<file path="src/rtl/alu_operand_stage_if.sv">
// alu_operand_stage_if
// Micro-instruction bus feeding the operand stage.
//   in_valid  : a micro-instruction is present on the bus
//   in_ready  : the stage can accept this cycle
//   in_op     : operation select (0..5 legal, 6..7 illegal)
//   in_rs     : source A register
//   in_rt     : source B register
//   in_rd     : destination register
//   in_imm_en : take operand B from in_imm instead of R[in_rt]
//   in_imm    : immediate value
// The master modport is the instruction source, the slave modport is the stage.
interface alu_operand_stage_if #(
  parameter int DATA_W = 8,
  parameter int REG_N  = 8
);
  localparam int AW = $clog2(REG_N);

  logic              in_valid;
  logic              in_ready;
  logic [2:0]        in_op;
  logic [AW-1:0]     in_rs;
  logic [AW-1:0]     in_rt;
  logic [AW-1:0]     in_rd;
  logic              in_imm_en;
  logic [DATA_W-1:0] in_imm;

  modport master (
    output in_valid, in_op, in_rs, in_rt, in_rd, in_imm_en, in_imm,
    input  in_ready
  );

  modport slave (
    input  in_valid, in_op, in_rs, in_rt, in_rd, in_imm_en, in_imm,
    output in_ready
  );
endinterface

</file>
<file path="src/rtl/alu_operand_stage.sv">
// alu_operand_stage
// Operand-fetch and writeback stage wrapped around an external combinational
// ALU. It reads two operands from an 8-entry register file (with forwarding
// and an optional immediate), registers them with the ALU control into the
// EX stage, and writes the ALU result back one cycle later.
// Ports:
//   clk, rst_n        : clock (rising edge), asynchronous active-low reset
//   in_bus            : micro-instruction bus (slave side)
//   stall             : freezes every pipeline register
//   alu_a, alu_b      : registered operands to the ALU
//   alu_ctl           : registered ALU control
//   alu_out, zero     : combinational ALU result and zero flag
//   res_valid         : one-cycle pulse when a result retires
//   res_rd, res_data  : destination and value of the retired result
//   res_zero          : zero flag of the retired result
//   illegal_op        : one-cycle pulse when an illegal op is accepted
//   dbg_addr/dbg_data : combinational debug read of the register file
module alu_operand_stage #(
  parameter int DATA_W = 8,
  parameter int REG_N  = 8
) (
  input  logic                       clk,
  input  logic                       rst_n,
  alu_operand_stage_if.slave         in_bus,
  input  logic                       stall,
  output logic [DATA_W-1:0]          alu_a,
  output logic [DATA_W-1:0]          alu_b,
  output logic [3:0]                 alu_ctl,
  input  logic [DATA_W-1:0]          alu_out,
  input  logic                       zero,
  output logic                       res_valid,
  output logic [$clog2(REG_N)-1:0]   res_rd,
  output logic [DATA_W-1:0]          res_data,
  output logic                       res_zero,
  output logic                       illegal_op,
  input  logic [$clog2(REG_N)-1:0]   dbg_addr,
  output logic [DATA_W-1:0]          dbg_data
);
  localparam int AW = $clog2(REG_N);

  logic [DATA_W-1:0] regs [REG_N];
  logic              ex_valid;
  logic [AW-1:0]     ex_rd;
  logic [3:0]        ctl_dec;
  logic              op_legal;
  logic              accept;
  logic [DATA_W-1:0] opnd_a;
  logic [DATA_W-1:0] opnd_b;

  assign in_bus.in_ready = !stall;
  assign accept          = in_bus.in_valid && !stall;
  assign dbg_data        = regs[dbg_addr];

  // Translate the compact op code into the ALU's 4-bit control word.
  // Codes 6 and 7 have no ALU meaning and are flagged illegal.
  always_comb begin
    ctl_dec  = 4'b0000;
    op_legal = 1'b1;
    case (in_bus.in_op)
      3'd0:    ctl_dec = 4'b0000;
      3'd1:    ctl_dec = 4'b0001;
      3'd2:    ctl_dec = 4'b0010;
      3'd3:    ctl_dec = 4'b0110;
      3'd4:    ctl_dec = 4'b0111;
      3'd5:    ctl_dec = 4'b1100;
      default: op_legal = 1'b0;
    endcase
  end

  // Operand selection. The instruction in EX has not reached the register
  // file yet, so a matching source register takes the live ALU result
  // instead. R0 is never forwarded because it must always read zero, and B
  // is not forwarded when it comes from the immediate.
  always_comb begin
    opnd_a = regs[in_bus.in_rs];
    if (ex_valid && (ex_rd == in_bus.in_rs) && (in_bus.in_rs != '0))
      opnd_a = alu_out;
    opnd_b = regs[in_bus.in_rt];
    if (in_bus.in_imm_en)
      opnd_b = in_bus.in_imm;
    else if (ex_valid && (ex_rd == in_bus.in_rt) && (in_bus.in_rt != '0))
      opnd_b = alu_out;
  end

  // EX register. A legal accept loads operands and control; an illegal
  // accept or an idle cycle inserts a bubble while the operand/control
  // registers keep their last values. Stall freezes everything.
  always_ff @(posedge clk or negedge rst_n) begin
    if (!rst_n) begin
      ex_valid <= 1'b0;
      ex_rd    <= '0;
      alu_a    <= '0;
      alu_b    <= '0;
      alu_ctl  <= 4'b0000;
    end else if (!stall) begin
      if (accept && op_legal) begin
        ex_valid <= 1'b1;
        ex_rd    <= in_bus.in_rd;
        alu_a    <= opnd_a;
        alu_b    <= opnd_b;
        alu_ctl  <= ctl_dec;
      end else begin
        ex_valid <= 1'b0;
      end
    end
  end

  // Register file write port. The result in EX retires on the next
  // unstalled edge; writes to R0 are dropped so it stays zero.
  always_ff @(posedge clk or negedge rst_n) begin
    if (!rst_n) begin
      for (int i = 0; i < REG_N; i++)
        regs[i] <= '0;
    end else if (ex_valid && !stall && (ex_rd != '0)) begin
      regs[ex_rd] <= alu_out;
    end
  end

  // Retirement reporting. res_valid pulses for every retired result
  // (including R0 destinations); the payload holds between retirements.
  // During a stall the pulses are forced low while the payload holds.
  always_ff @(posedge clk or negedge rst_n) begin
    if (!rst_n) begin
      res_valid  <= 1'b0;
      res_rd     <= '0;
      res_data   <= '0;
      res_zero   <= 1'b0;
      illegal_op <= 1'b0;
    end else if (stall) begin
      res_valid  <= 1'b0;
      illegal_op <= 1'b0;
    end else begin
      res_valid  <= ex_valid;
      illegal_op <= accept && !op_legal;
      if (ex_valid) begin
        res_rd   <= ex_rd;
        res_data <= alu_out;
        res_zero <= zero;
      end
    end
  end
endmodule

</file>
<file path="src/flat_wrapper.sv">
// flat-port wrapper written by rule: the top's interface ports become plain ports
module alu_operand_stage_flat 
#(
  parameter int DATA_W = 8,
  parameter int REG_N  = 8
)
  (clk, rst_n, stall, alu_a, alu_b, alu_ctl, alu_out, zero, res_valid, res_rd, res_data, res_zero, illegal_op, dbg_addr, dbg_data, in_bus_in_valid, in_bus_in_op, in_bus_in_rs, in_bus_in_rt, in_bus_in_rd, in_bus_in_imm_en, in_bus_in_imm, in_bus_in_ready);
  alu_operand_stage_if #(.DATA_W(DATA_W), .REG_N(REG_N)) in_bus_i ();
  input  logic clk;
  input  logic rst_n;
  input  logic stall;
  output logic [DATA_W-1:0] alu_a;
  output logic [DATA_W-1:0] alu_b;
  output logic [3:0] alu_ctl;
  input  logic [DATA_W-1:0] alu_out;
  input  logic zero;
  output logic res_valid;
  output logic [$clog2(REG_N)-1:0] res_rd;
  output logic [DATA_W-1:0] res_data;
  output logic res_zero;
  output logic illegal_op;
  input  logic [$clog2(REG_N)-1:0] dbg_addr;
  output logic [DATA_W-1:0] dbg_data;
  input wire logic [$bits(in_bus_i.in_valid)-1:0] in_bus_in_valid;
  input wire logic [$bits(in_bus_i.in_op)-1:0] in_bus_in_op;
  input wire logic [$bits(in_bus_i.in_rs)-1:0] in_bus_in_rs;
  input wire logic [$bits(in_bus_i.in_rt)-1:0] in_bus_in_rt;
  input wire logic [$bits(in_bus_i.in_rd)-1:0] in_bus_in_rd;
  input wire logic [$bits(in_bus_i.in_imm_en)-1:0] in_bus_in_imm_en;
  input wire logic [$bits(in_bus_i.in_imm)-1:0] in_bus_in_imm;
  output wire logic [$bits(in_bus_i.in_ready)-1:0] in_bus_in_ready;
  assign in_bus_i.in_valid = in_bus_in_valid;
  assign in_bus_i.in_op = in_bus_in_op;
  assign in_bus_i.in_rs = in_bus_in_rs;
  assign in_bus_i.in_rt = in_bus_in_rt;
  assign in_bus_i.in_rd = in_bus_in_rd;
  assign in_bus_i.in_imm_en = in_bus_in_imm_en;
  assign in_bus_i.in_imm = in_bus_in_imm;
  assign in_bus_in_ready = in_bus_i.in_ready;
  alu_operand_stage #(.DATA_W(DATA_W), .REG_N(REG_N)) u_core (.clk(clk), .rst_n(rst_n), .in_bus(in_bus_i), .stall(stall), .alu_a(alu_a), .alu_b(alu_b), .alu_ctl(alu_ctl), .alu_out(alu_out), .zero(zero), .res_valid(res_valid), .res_rd(res_rd), .res_data(res_data), .res_zero(res_zero), .illegal_op(illegal_op), .dbg_addr(dbg_addr), .dbg_data(dbg_data));
endmodule
</file>
<file path="config.mk">
export PLATFORM = ihp-sg13g2
export DESIGN_NAME = alu_operand_stage_flat
export DESIGN_NICKNAME = d
export VERILOG_FILES = /design/src/rtl/alu_operand_stage_if.sv /design/src/rtl/alu_operand_stage.sv /design/src/flat_wrapper.sv
export SDC_FILE = /design/constraint.sdc
export NUM_CORES = 1
export LEC_CHECK = 0
export BUFFER_PORTS_ARGS = -buffer_cell sg13g2_buf_1
export CAP_MARGIN = 25
export CORE_ASPECT_RATIO = 1.4
export CORE_UTILIZATION = 30
export CTS_CLUSTER_DIAMETER = 80
export DETAILED_ROUTE_END_ITERATION = 8
export PLACE_DENSITY = 0.49
export SYNTH_ARGS = -nofsm -noshare
export SYNTH_HDL_FRONTEND = slang
export SYNTH_SLANG_ARGS = --single-unit
export TNS_END_PERCENT = 5
</file>
<file path="constraint.sdc">
create_clock -name clk -period 2.45 [get_ports clk]
set_clock_uncertainty 0.15 [all_clocks]
set_input_delay 0.49 -clock clk [delete_from_list [all_inputs] [get_ports clk]]
set_output_delay 0.49 -clock clk [all_outputs]
set_load 0.05 [all_outputs]
</file>
### After elaboration in Yosys (flattened, before gate mapping)

Cells that the tools add are included.

* register bits after elaboration: 102
* bits of input ports: 37
* output and inout bits: 43
* logic and storage cells: 74

* $lt $le $gt $ge: 5
* eq/ne operators: 7
* muxes and demuxes: 20
* bitwise gates (word level): 5
* reduce and logical (&&, ||, !) cells: 19

Operators by type and width (number)
* two-way mux 8 bit: 10
* binary-select mux 8 bit (select 3 bit): 3
* bitwise mux 64 bit: 1
* demux 8 bit (select 3 bit): 1
* case mux 4 bit (5 select lines): 1
* greater-or-equal comparator 4 bit, second input constant: 4
* inverter 3 -> 4 bit: 4
* logical AND 1 bit: 10
* nonzero test 3 bit: 3
* equality test 3 x 2 -> 1 bit, second input constant: 2
* equality test 3 bit: 2
* equality test 3 bit, second input constant: 2
* OR reduction 6 bit: 1
* < comparator 4 x 1 -> 1 bit, second input constant: 1
* two-way mux 1 bit: 4
* AND reduction 2 bit: 2
* equality test 3 x 1 -> 1 bit, second input constant: 1
* zero test 3 bit: 1
* zero test 1 bit: 2
* inverter 1 bit: 1

### Depth between registers and ports, before layout

Gate-level depths: netlist (run 1).

* depth in word-level cells: 6
* mapped depth: 7
* depth with buffers taken out: 6

### Worst setup path after synthesis (run 1)

OpenSTA, ideal clock, no wires.

* path kind: in2out
* from: in dbg_addr[0]
* to: out dbg_data[2]
* arrival: 1.359 ns
* path slack: 0.451 ns
* stages on the path: 5
* cell sequence: buf_2 buf_2 mux2_1 a22oi_1 o21ai_1

* cells in the longest elaborated chain, start to end: 4

RTL lines
* from (decl): RTL line flat_wrapper.sv:22 `input logic [$clog2(REG_N)-1:0] dbg_addr;`
* inverter 3 -> 4 bit (implied by the code): RTL line alu_operand_stage.sv:52 `assign dbg_data = regs[dbg_addr];`
* binary-select mux 8 bit (select 3 bit): RTL line alu_operand_stage.sv:52
* two-way mux 8 bit (implied by the code) (2 in series): RTL line alu_operand_stage.sv:52
* to (decl): RTL line flat_wrapper.sv:23 `output logic [DATA_W-1:0] dbg_data;`

No other way between the ends. The select of a mux whose other input is x is not followed.

### Worst setup path after layout (run 1)

* from: in dbg_addr[0]
* to: out dbg_data[0]

The elaborated chain is that of the path after synthesis.

==> results.toml, run 1 <==
[outcome]
outcome = "finished with violations"
violations = "fanout limit"

[route]
postRouteAntennaNets = 0
vias_per_cell = 6.96
drc = 0
num_vias = 4104
wl_metal3_um = 9500
wl_per_cell_um = 36.9
routed_wl_um = 21800
route.metal4.wl_um = 698
drt_pass1_iterations = 4
metal2Wirelength_um = 11600
drt-initial-drc-count = 197
routed.top_layer = "Metal4"

[cells_and_area]
multi_input_area_mm2 = 0.00440
antenna_cells = 0
drive_gt1_share_pct = 7.80
fillers = 2068
register_area_mm2 = 0.00460
syn_to_final_growth_pct = 11.9
nets = 627

[pwr]
clock_power_share_pct = 23.5
max-vdd-ir-drop_mv = 5.74
p_int_w = 0.00457
p_switching_w = 0.00156
power_frac_comb_pct = 24.0
p_sw_share_pct = 25.4
p_per_area_mw_per_mm2 = 557
p_leak_nw = 1400
power_frac_seq_pct = 52.5

[synth]
netlist_area_mm2 = 0.00984
ys_types = 34
ys_top_cells_by_area = "dfrbpq_1, mux2_1, a22oi_1"
synth_common_cells = "mux2_1, dfrbpq_1, a22oi_1"
syn_nets = 521
synthCells = 484
seq_area_frac_synth_pct = 46.8
yosys.area.top_type = "dfrbpq_1"
ys_ff_latch = 94
synth_most_common_cell = "mux2_1"
synth_area_per_cell_um2 = 20.3
yosys_warnings = 1
synth-main-ff-cell = "dfrbpq_1"
synth_top_area_share_pct = 46.8

[floorplan]
fp.dieArea_mm2 = 0.0469
initial_core_util_pct = 30.4
io_pins = 80
row_count = 56
die_x_um = 188
nWellTaps = 0
core_mm2 = 0.0323
fp.dieH_um = 249

[critical_path]
worstSetupEndpointType = "output pin"
crit_required_ns = 1.81
critPathArrivalTime_ns = 1.49
crit_fanout = 5
worst_setup_path_start_kind = "input pin"
critPathKind = "in2out"

[cts]
clk_latency_ns = 0.30
path_clk_slew_ns = 0.03
cts_setup_buffers = 0
cts_inserted_buffers = 17
htree_levels = 4
root_buffer = "buf_8"
clock_sinks = 94
cts_tree = "done"
cts-hold-fix-buffers = 0
clk_path_buf_depth = 2
cts_resized = 0

[timing]
fin_crit_sh_pct = 86.8
final.setup.worst_slack_ns = 0.323
fin_setup_tns_ns = 0
slew-limit-headroom_pct = 82.6
rsz0062_at_grt = "no"
fmax_mhz = 470
hold_viol_final = 0
tightest_slew_ns = 0.436
final_max_slew_viol_count = 0
period_needed_ns = 2.13
drv_fanout = 1
setup_viol = 0

[job]
cap_viol_max_count = 0

[global_routing]
antenna_found_initial = 0
grt_remaining_overflow = 0
grt_max_degree = 17
first_global_vias = 4375
grt.total_usage_pct = 6.38
grt_pass1_wl_um = 33000

[hold_path]
hp-class = "reg2reg"

[placement]
place_ws_ns = 0.329
gp_congestion = 0.529
dp_hpwl_um = 17400
portBuffers = 79
-- worst paths after layout --
check / slack [ns] / to / depth (start not counted) / start
min in group asynchronous: 0.48 / u_core.regs[48]$_DFFE_PN0P_ / 2 / rst_n
setup reg to reg: 0.96 / u_core.alu_b[6]$_DFFE_PN0P_ / 6 / u_core.ex_rd[2]$_DFFE_PN0P_
hold / removal: 0.13 / u_core.res_data[6]$_DFFE_PN0P_ / 2 / u_core.res_data[6]$_DFFE_PN0P_
max in group asynchronous: 1.08 / u_core.regs[41]$_DFFE_PN0P_ / 4 / rst_n
hold reg to reg: 0.13 / u_core.res_data[6]$_DFFE_PN0P_ / 2 / u_core.res_data[6]$_DFFE_PN0P_
setup / recovery: 0.32 / dbg_data[0] / 6 / dbg_addr[0]
-- worst max-delay path, stage by stage --
cell     delay (ns)
buf_1          0.13
nor2b_1        0.26
buf_2          0.18
a22oi_1        0.09
o21ai_1        0.19
buf_8          0.14
-- layer usage --
layer / up-vias / global-route usage, %
Metal5: - / 0
Metal4: 0 / 0.182
Metal3: 88 / 9.71
Metal2: 1960 / 16.4
Metal1: 2056 / -
-- placed cells by master, fill, tap and decap left out, types with 5 or more instances in the layout --
master    Yosys  layout
buf_2        18       7
buf_1         8     123
buf_8        10       9
a21oi_1      18      18
nand3b_1      8       8
mux4_1        9       9
nor3_1        5       5
inv_1        15      17
nor2_1       10      10
nor2b_1       9       9
a22oi_1      37      37
dfrbpq_1     94      94
a221oi_1     15      15
mux2_1      109     109
buf_16        2      16
o21ai_1      34      34
and2_1       19      19
nand2_1      19      19
or2_1         5       5
-- power by group through the flow --
stage          registers, W  clock network [W]  logic [W]
4_1_cts             0.00322            0.00146    0.00149
2_1_floorplan       0.00328                  0   0.000943
3_5_place_dp        0.00323                  0    0.00148
5_1_grt             0.00328            0.00152    0.00158
6_report            0.00322            0.00144    0.00148
3_3_place_gp        0.00324                  0    0.00146
-- stage by stage --
| step | cells | hold WS [ns] | utilization [%] | instance area, µm² | total power [W] |
|---|---|---|---|---|---|
| final | 590 | 0.133 | 34.1 | 11000 | 0.00613 |
| after global routing | 590 | 0.152 | 34.1 | 11000 | 0.00638 |
| after CTS | 590 | 0.139 | 34.1 | 11000 | 0.00617 |
| after detailed placement | 571 | 0.131 | 31.7 | 10200 | 0.00471 |
| after global placement | 571 | 0.126 | 31.7 | 10200 | 0.00469 |
| after floorplan | 484 | 0.165 | - | 9840 | 0.00422 |
-- cell families after synthesis --
kind of cell,Yosys count,synth area share (%)
muxes,120,24.0
DFF,94,46.8
buffers and inverters,68,8.47
AOI/OAI and AO/OA,106,11.3
and+or+nand+nor,91,8.63
xor gates and xnor gates,5,0.738
-- flip-flops by register name, summed over array words and instances (netlist names) --
signal	flops
u_core.res_valid	1
u_core.ex_valid	1
u_core.res_rd	3
u_core.ex_rd	3
u_core.regs	56
u_core.illegal_op	1
u_core.res_data	8
u_core.alu_ctl	4
u_core.alu_a	8
u_core.res_zero	1
u_core.alu_b	8
-- cell type report --
class                           instances  area share [%]
Clock inverter                          2          0.0989
Sequential cell                        94            41.8
Multi-Input combinational cell        322            40.0
Clock buffer                           17            6.81
Inverter                               17           0.874
Timing Repair Buffer                  138            10.4
Note: power is estimated with default switching activity, not from simulation.
==> run 2: changes to the inputs <==
- PLACE_DENSITY: 0.49 -> 0.48
==> results.toml, run 2 (synthesis results as in run 1) <==
[floorplan]
row_count = 56
initial_core_util_pct = 30.4
core_mm2 = 0.0323
io_pins = 80
fp.dieArea_mm2 = 0.0469
fp.dieH_um = 249
nWellTaps = 0
die_x_um = 188

[cells_and_area]
nets = 629
antenna_cells = 0
syn_to_final_growth_pct = 11.9
register_area_mm2 = 0.00460
top_register = "u_core.regs"
largest_reg_flops = 56
fillers = 2101
drive_gt1_share_pct = 6.93
multi_input_area_mm2 = 0.00440
layout_commonest_cell = "buf_1"
final_cell_mix = "buf_1, mux2_1, dfrbpq_1, a22oi_1, o21ai_1"

[route]
postRouteAntennaNets = 0
drt-initial-drc-count = 194
drc = 0
drt_pass1_iterations = 4
wl_per_cell_um = 37.6
num_vias = 4122
routed_wl_um = 22200
vias_per_cell = 6.96

[outcome]
violations = "fanout limit"
outcome = "finished with violations"

[cts]
cts-hold-fix-buffers = 0
htree_levels = 4
clk_path_buf_depth = 2
cts_resized = 0
clock_sinks = 94
root_buffer = "buf_8"
cts_inserted_buffers = 17
cts_tree = "done"
path_clk_slew_ns = 0.03
clk_latency_ns = 0.30
cts_setup_buffers = 0

[timing]
rsz0062_at_grt = "no"
fin_setup_tns_ns = 0
fin_crit_sh_pct = 83.3
setup_viol = 0
holdWs_ns = 0.135
fmax_mhz = 490
tightest_slew_ns = 0.455
drv_fanout = 1
period_needed_ns = 2.04
hold_viol_final = 0
final_max_slew_viol_count = 0
slew-limit-headroom_pct = 81.9

[pwr]
power_frac_seq_pct = 52.7
p_per_area_mw_per_mm2 = 557
p_sw_share_pct = 25.5
p_switching_w = 0.00156
clock_power_share_pct = 23.4
p_int_w = 0.00457
p_leak_nw = 1390
power_frac_comb_pct = 23.9
max-vdd-ir-drop_mv = 5.03

[placement]
portBuffers = 79
dp_hpwl_um = 17500
gp_congestion = 0.524

[critical_path]
crit_required_ns = 1.81
critPathKind = "in2out"
r2r_setup_slack_ns = 0.98
critPathArrivalTime_ns = 1.40
crit_fanout = 8
worstSetupEndpointType = "output pin"
worst_setup_path_start_kind = "input pin"

[global_routing]
grt.total_usage_pct = 6.59
antenna_found_initial = 0
grt_max_degree = 17
grt_remaining_overflow = 0
first_global_vias = 4443
grt_pass1_wl_um = 33800

[job]
cap_viol_max_count = 0

[hold_path]
hp-class = "reg2reg"
==> run 2: final cells by class <==
| class | instances | share of cell area, % |
|---|---|---|
| clock buffer | 17 | 6.81 |
| timing repair buffer | 140 | 10.4 |
| multi-input combinational | 322 | 40.0 |
| inverter | 17 | 0.873 |
| sequential | 94 | 41.8 |
| clock inverter | 2 | 0.0989 |
==> run 2: path summary, 6_finish.rpt <==
kind / cells after the start / end / from
max in group asynchronous: 3 / u_core.alu_b[2]$_DFFE_PN0P_ / rst_n
worst max register to register: 6 / u_core.regs[5]$_DFFE_PN0P_ / u_core.ex_valid$_DFFE_PN0N_
worst max-delay path: 6 / dbg_data[0] / dbg_addr[0]
worst min register to register: 2 / u_core.res_data[7]$_DFFE_PN0P_ / u_core.res_data[7]$_DFFE_PN0P_
worst min-delay path: 2 / u_core.res_data[7]$_DFFE_PN0P_ / u_core.res_data[7]$_DFFE_PN0P_
min in group asynchronous: 1 / u_core.regs[19]$_DFFE_PN0P_ / rst_n
==> run 2: stage by stage <==
stage | total power (W) | cells | util [%] | cell area (µm²) | setup WS, ns
5_1_grt | 0.00641 | 592 | 34.1 | 11000 | 0.336
4_1_cts | 0.00618 | 592 | 34.1 | 11000 | 0.392
3_5_place_dp | 0.00472 | 573 | 31.7 | 10300 | 0.389
6_report | 0.00614 | 592 | 34.1 | 11000 | 0.409
3_3_place_gp | 0.00471 | 573 | 31.7 | 10300 | 0.437
2_1_floorplan | 0.00422 | 484 | - | 9840 | 0.451
==> run 2: metal layers <==
| layer | track usage [%] | wire, µm | vias up |
|---|---|---|---|
| Metal5 | 0 | 25 | - |
| Metal4 | 0 | 987 | 2 |
| Metal3 | 10.3 | 10100 | 94 |
| Metal2 | 16.8 | 11200 | 1967 |
| Metal1 | - | - | 2059 |
==> run 2: worst max-delay path, cell delays in order <==
cell and delay [ns]:
buf_1 0.10, buf_1 0.25, mux2_1 0.23, a22oi_1 0.09
o21ai_1 0.12, buf_8 0.12
==> run 2: power by group through the flow <==
stage / combinational [W] / clock, W / sequential (W)
2_1_floorplan: 0.000943 / 0 / 0.00328
3_3_place_gp: 0.00145 / 0 / 0.00326
3_5_place_dp: 0.00147 / 0 / 0.00325
4_1_cts: 0.00148 / 0.00146 / 0.00324
5_1_grt: 0.00159 / 0.00152 / 0.00330
6_report: 0.00147 / 0.00144 / 0.00323
==> run 3: changes to the inputs <==
- clock period: 2.45 -> 1.9 ns (I/O delays scaled with it)
==> results.toml, run 3 (synthesis results as in run 1) <==
[outcome]
violations = "fanout limit"
outcome = "finished with violations"

[route]
drt-initial-drc-count = 248
postRouteAntennaNets = 0
drt_pass1_iterations = 4
num_vias = 4136
routed_wl_um = 22400
wl_per_cell_um = 37.4
drc = 0
vias_per_cell = 6.92

[critical_path]
cpMostUsedCell = "buf_1"
max_stage_delay_ns = 0.28
crit_required_ns = 1.37
worstSetupEndpointType = "output pin"
critPathArrivalTime_ns = 1.26
r2r_start = "u_core.ex_rd[1]$_DFFE_PN0P_"
cp_slowest_cell = "mux4_1"
crit_chain = "buf_1 -> buf_1 -> mux4_1 -> nand2_1 -> o21ai_1 -> buf_8"
cp-startpoint = "dbg_addr[2]"
critPathKind = "in2out"
worst_setup_path_start_kind = "input pin"
crit_fanout = 6

[cells_and_area]
final_cell_mix = "buf_1, mux2_1, dfrbpq_1, a22oi_1, o21ai_1"
layout_commonest_cell = "buf_1"
drive_gt1_share_pct = 11.0
largest_reg_flops = 56
antenna_cells = 0
stdcell_area_mm2 = 0.0111
top_register = "u_core.regs"
syn_to_final_growth_pct = 13.3
nets = 635

[timing]
rsz0062_at_grt = "no"
final_max_slew_viol_count = 0
final.setup.worst_slack_ns = 0.110
setup_viol = 0
slew-limit-headroom_pct = 86.2
period_needed_ns = 1.79
fin_setup_tns_ns = 0
fin_crit_sh_pct = 94.2
tightest_slew_ns = 0.346
fmax_mhz = 559
drv_fanout = 1
hold_viol_final = 0

[pwr]
p_switching_w = 0.00201
p_per_area_mw_per_mm2 = 710
max-vdd-ir-drop_mv = 12.0
power_frac_seq_pct = 52.3
p_leak_nw = 1400
power_frac_comb_pct = 24.2
p_sw_share_pct = 25.4
p_int_w = 0.00591
clock_power_share_pct = 23.5

[cts]
htree_levels = 4
cts-hold-fix-buffers = 0
cts_inserted_buffers = 17
root_buffer = "buf_8"
clock_sinks = 94
cts_tree = "done"
clk_path_buf_depth = 2
cts_resized = 0
cts_setup_buffers = 0
path_clk_slew_ns = 0.03
clk_latency_ns = 0.30

[floorplan]
initial_core_util_pct = 30.4
die_x_um = 188
io_pins = 80
fp.dieArea_mm2 = 0.0469
nWellTaps = 0
row_count = 56
core_mm2 = 0.0323
fp.dieH_um = 249

[global_routing]
grt_pass1_wl_um = 34000
grt.total_usage_pct = 6.55
grt_remaining_overflow = 0
first_global_vias = 4359
antenna_found_initial = 0
grt_max_degree = 17

[placement]
gp_congestion = 0.521
portBuffers = 79
dp_hpwl_um = 17900
placed_area_mm2 = 0.0104
place_ws_ns = 0.0998

[hold_path]
min_from = "zero"
hp-class = "in2reg"

[job]
cap_viol_max_count = 0
run 3: routing by layer:
metal	GRT usage [%]	wire [µm]
Metal5	0	0
Metal4	0	726
Metal3	9.78	9650
Metal2	17.3	12000
run 3: critical path, delay by kind of cell:
| family | cells | cell delay, ns |
|---|---|---|
| buffers and inverters | 3 | 0.48 |
| muxes | 1 | 0.28 |
| AOI/OAI and AO/OA | 1 | 0.09 |
| and+or+nand+nor | 1 | 0.04 |
run 3: power groups by stage:
stage | combinational [W] | sequential, W | clock (W)
floorplan | 0.00122 | 0.00423 | 0
global placement | 0.00190 | 0.00416 | 0
detailed placement | 0.00192 | 0.00416 | 0
CTS | 0.00193 | 0.00414 | 0.00189
global route | 0.00207 | 0.00422 | 0.00196
finish | 0.00192 | 0.00414 | 0.00186
run 3: cell type report:
| cell class | count | area [µm²] |
|---|---|---|
| Fill cell | 2051 | 21200 |
| Sequential cell | 94 | 4600 |
| Multi-Input combinational cell | 322 | 4400 |
| Timing Repair Buffer | 146 | 1280 |
| Clock buffer | 17 | 749 |
| Inverter | 17 | 96.2 |
| Clock inverter | 2 | 10.9 |
run 3: worst paths after layout:
path	endpoint	slack [ns]	cells after the start
setup reg to reg	u_core.alu_b[4]$_DFFE_PN0P_	0.53	5
hold reg to reg	u_core.res_data[2]$_DFFE_PN0P_	0.13	2
max in group asynchronous	u_core.res_data[7]$_DFFE_PN0P_	0.92	3
setup / recovery	dbg_data[0]	0.11	6
hold / removal	u_core.res_zero$_DFFE_PN0P_	0.13	2
min in group asynchronous	u_core.regs[0]$_DFFE_PN0P_	0.35	1
run 3: metrics by stage:
stage / util (%) / std cells / hold slack [ns] / total power, W
2_1_floorplan: - / 484 / 0.165 / 0.00544
3_3_place_gp: 32.1 / 579 / 0.126 / 0.00606
3_5_place_dp: 32.1 / 579 / 0.127 / 0.00608
4_1_cts: 34.5 / 598 / 0.101 / 0.00797
5_1_grt: 34.5 / 598 / 0.0998 / 0.00825
6_report: 34.5 / 598 / 0.126 / 0.00792
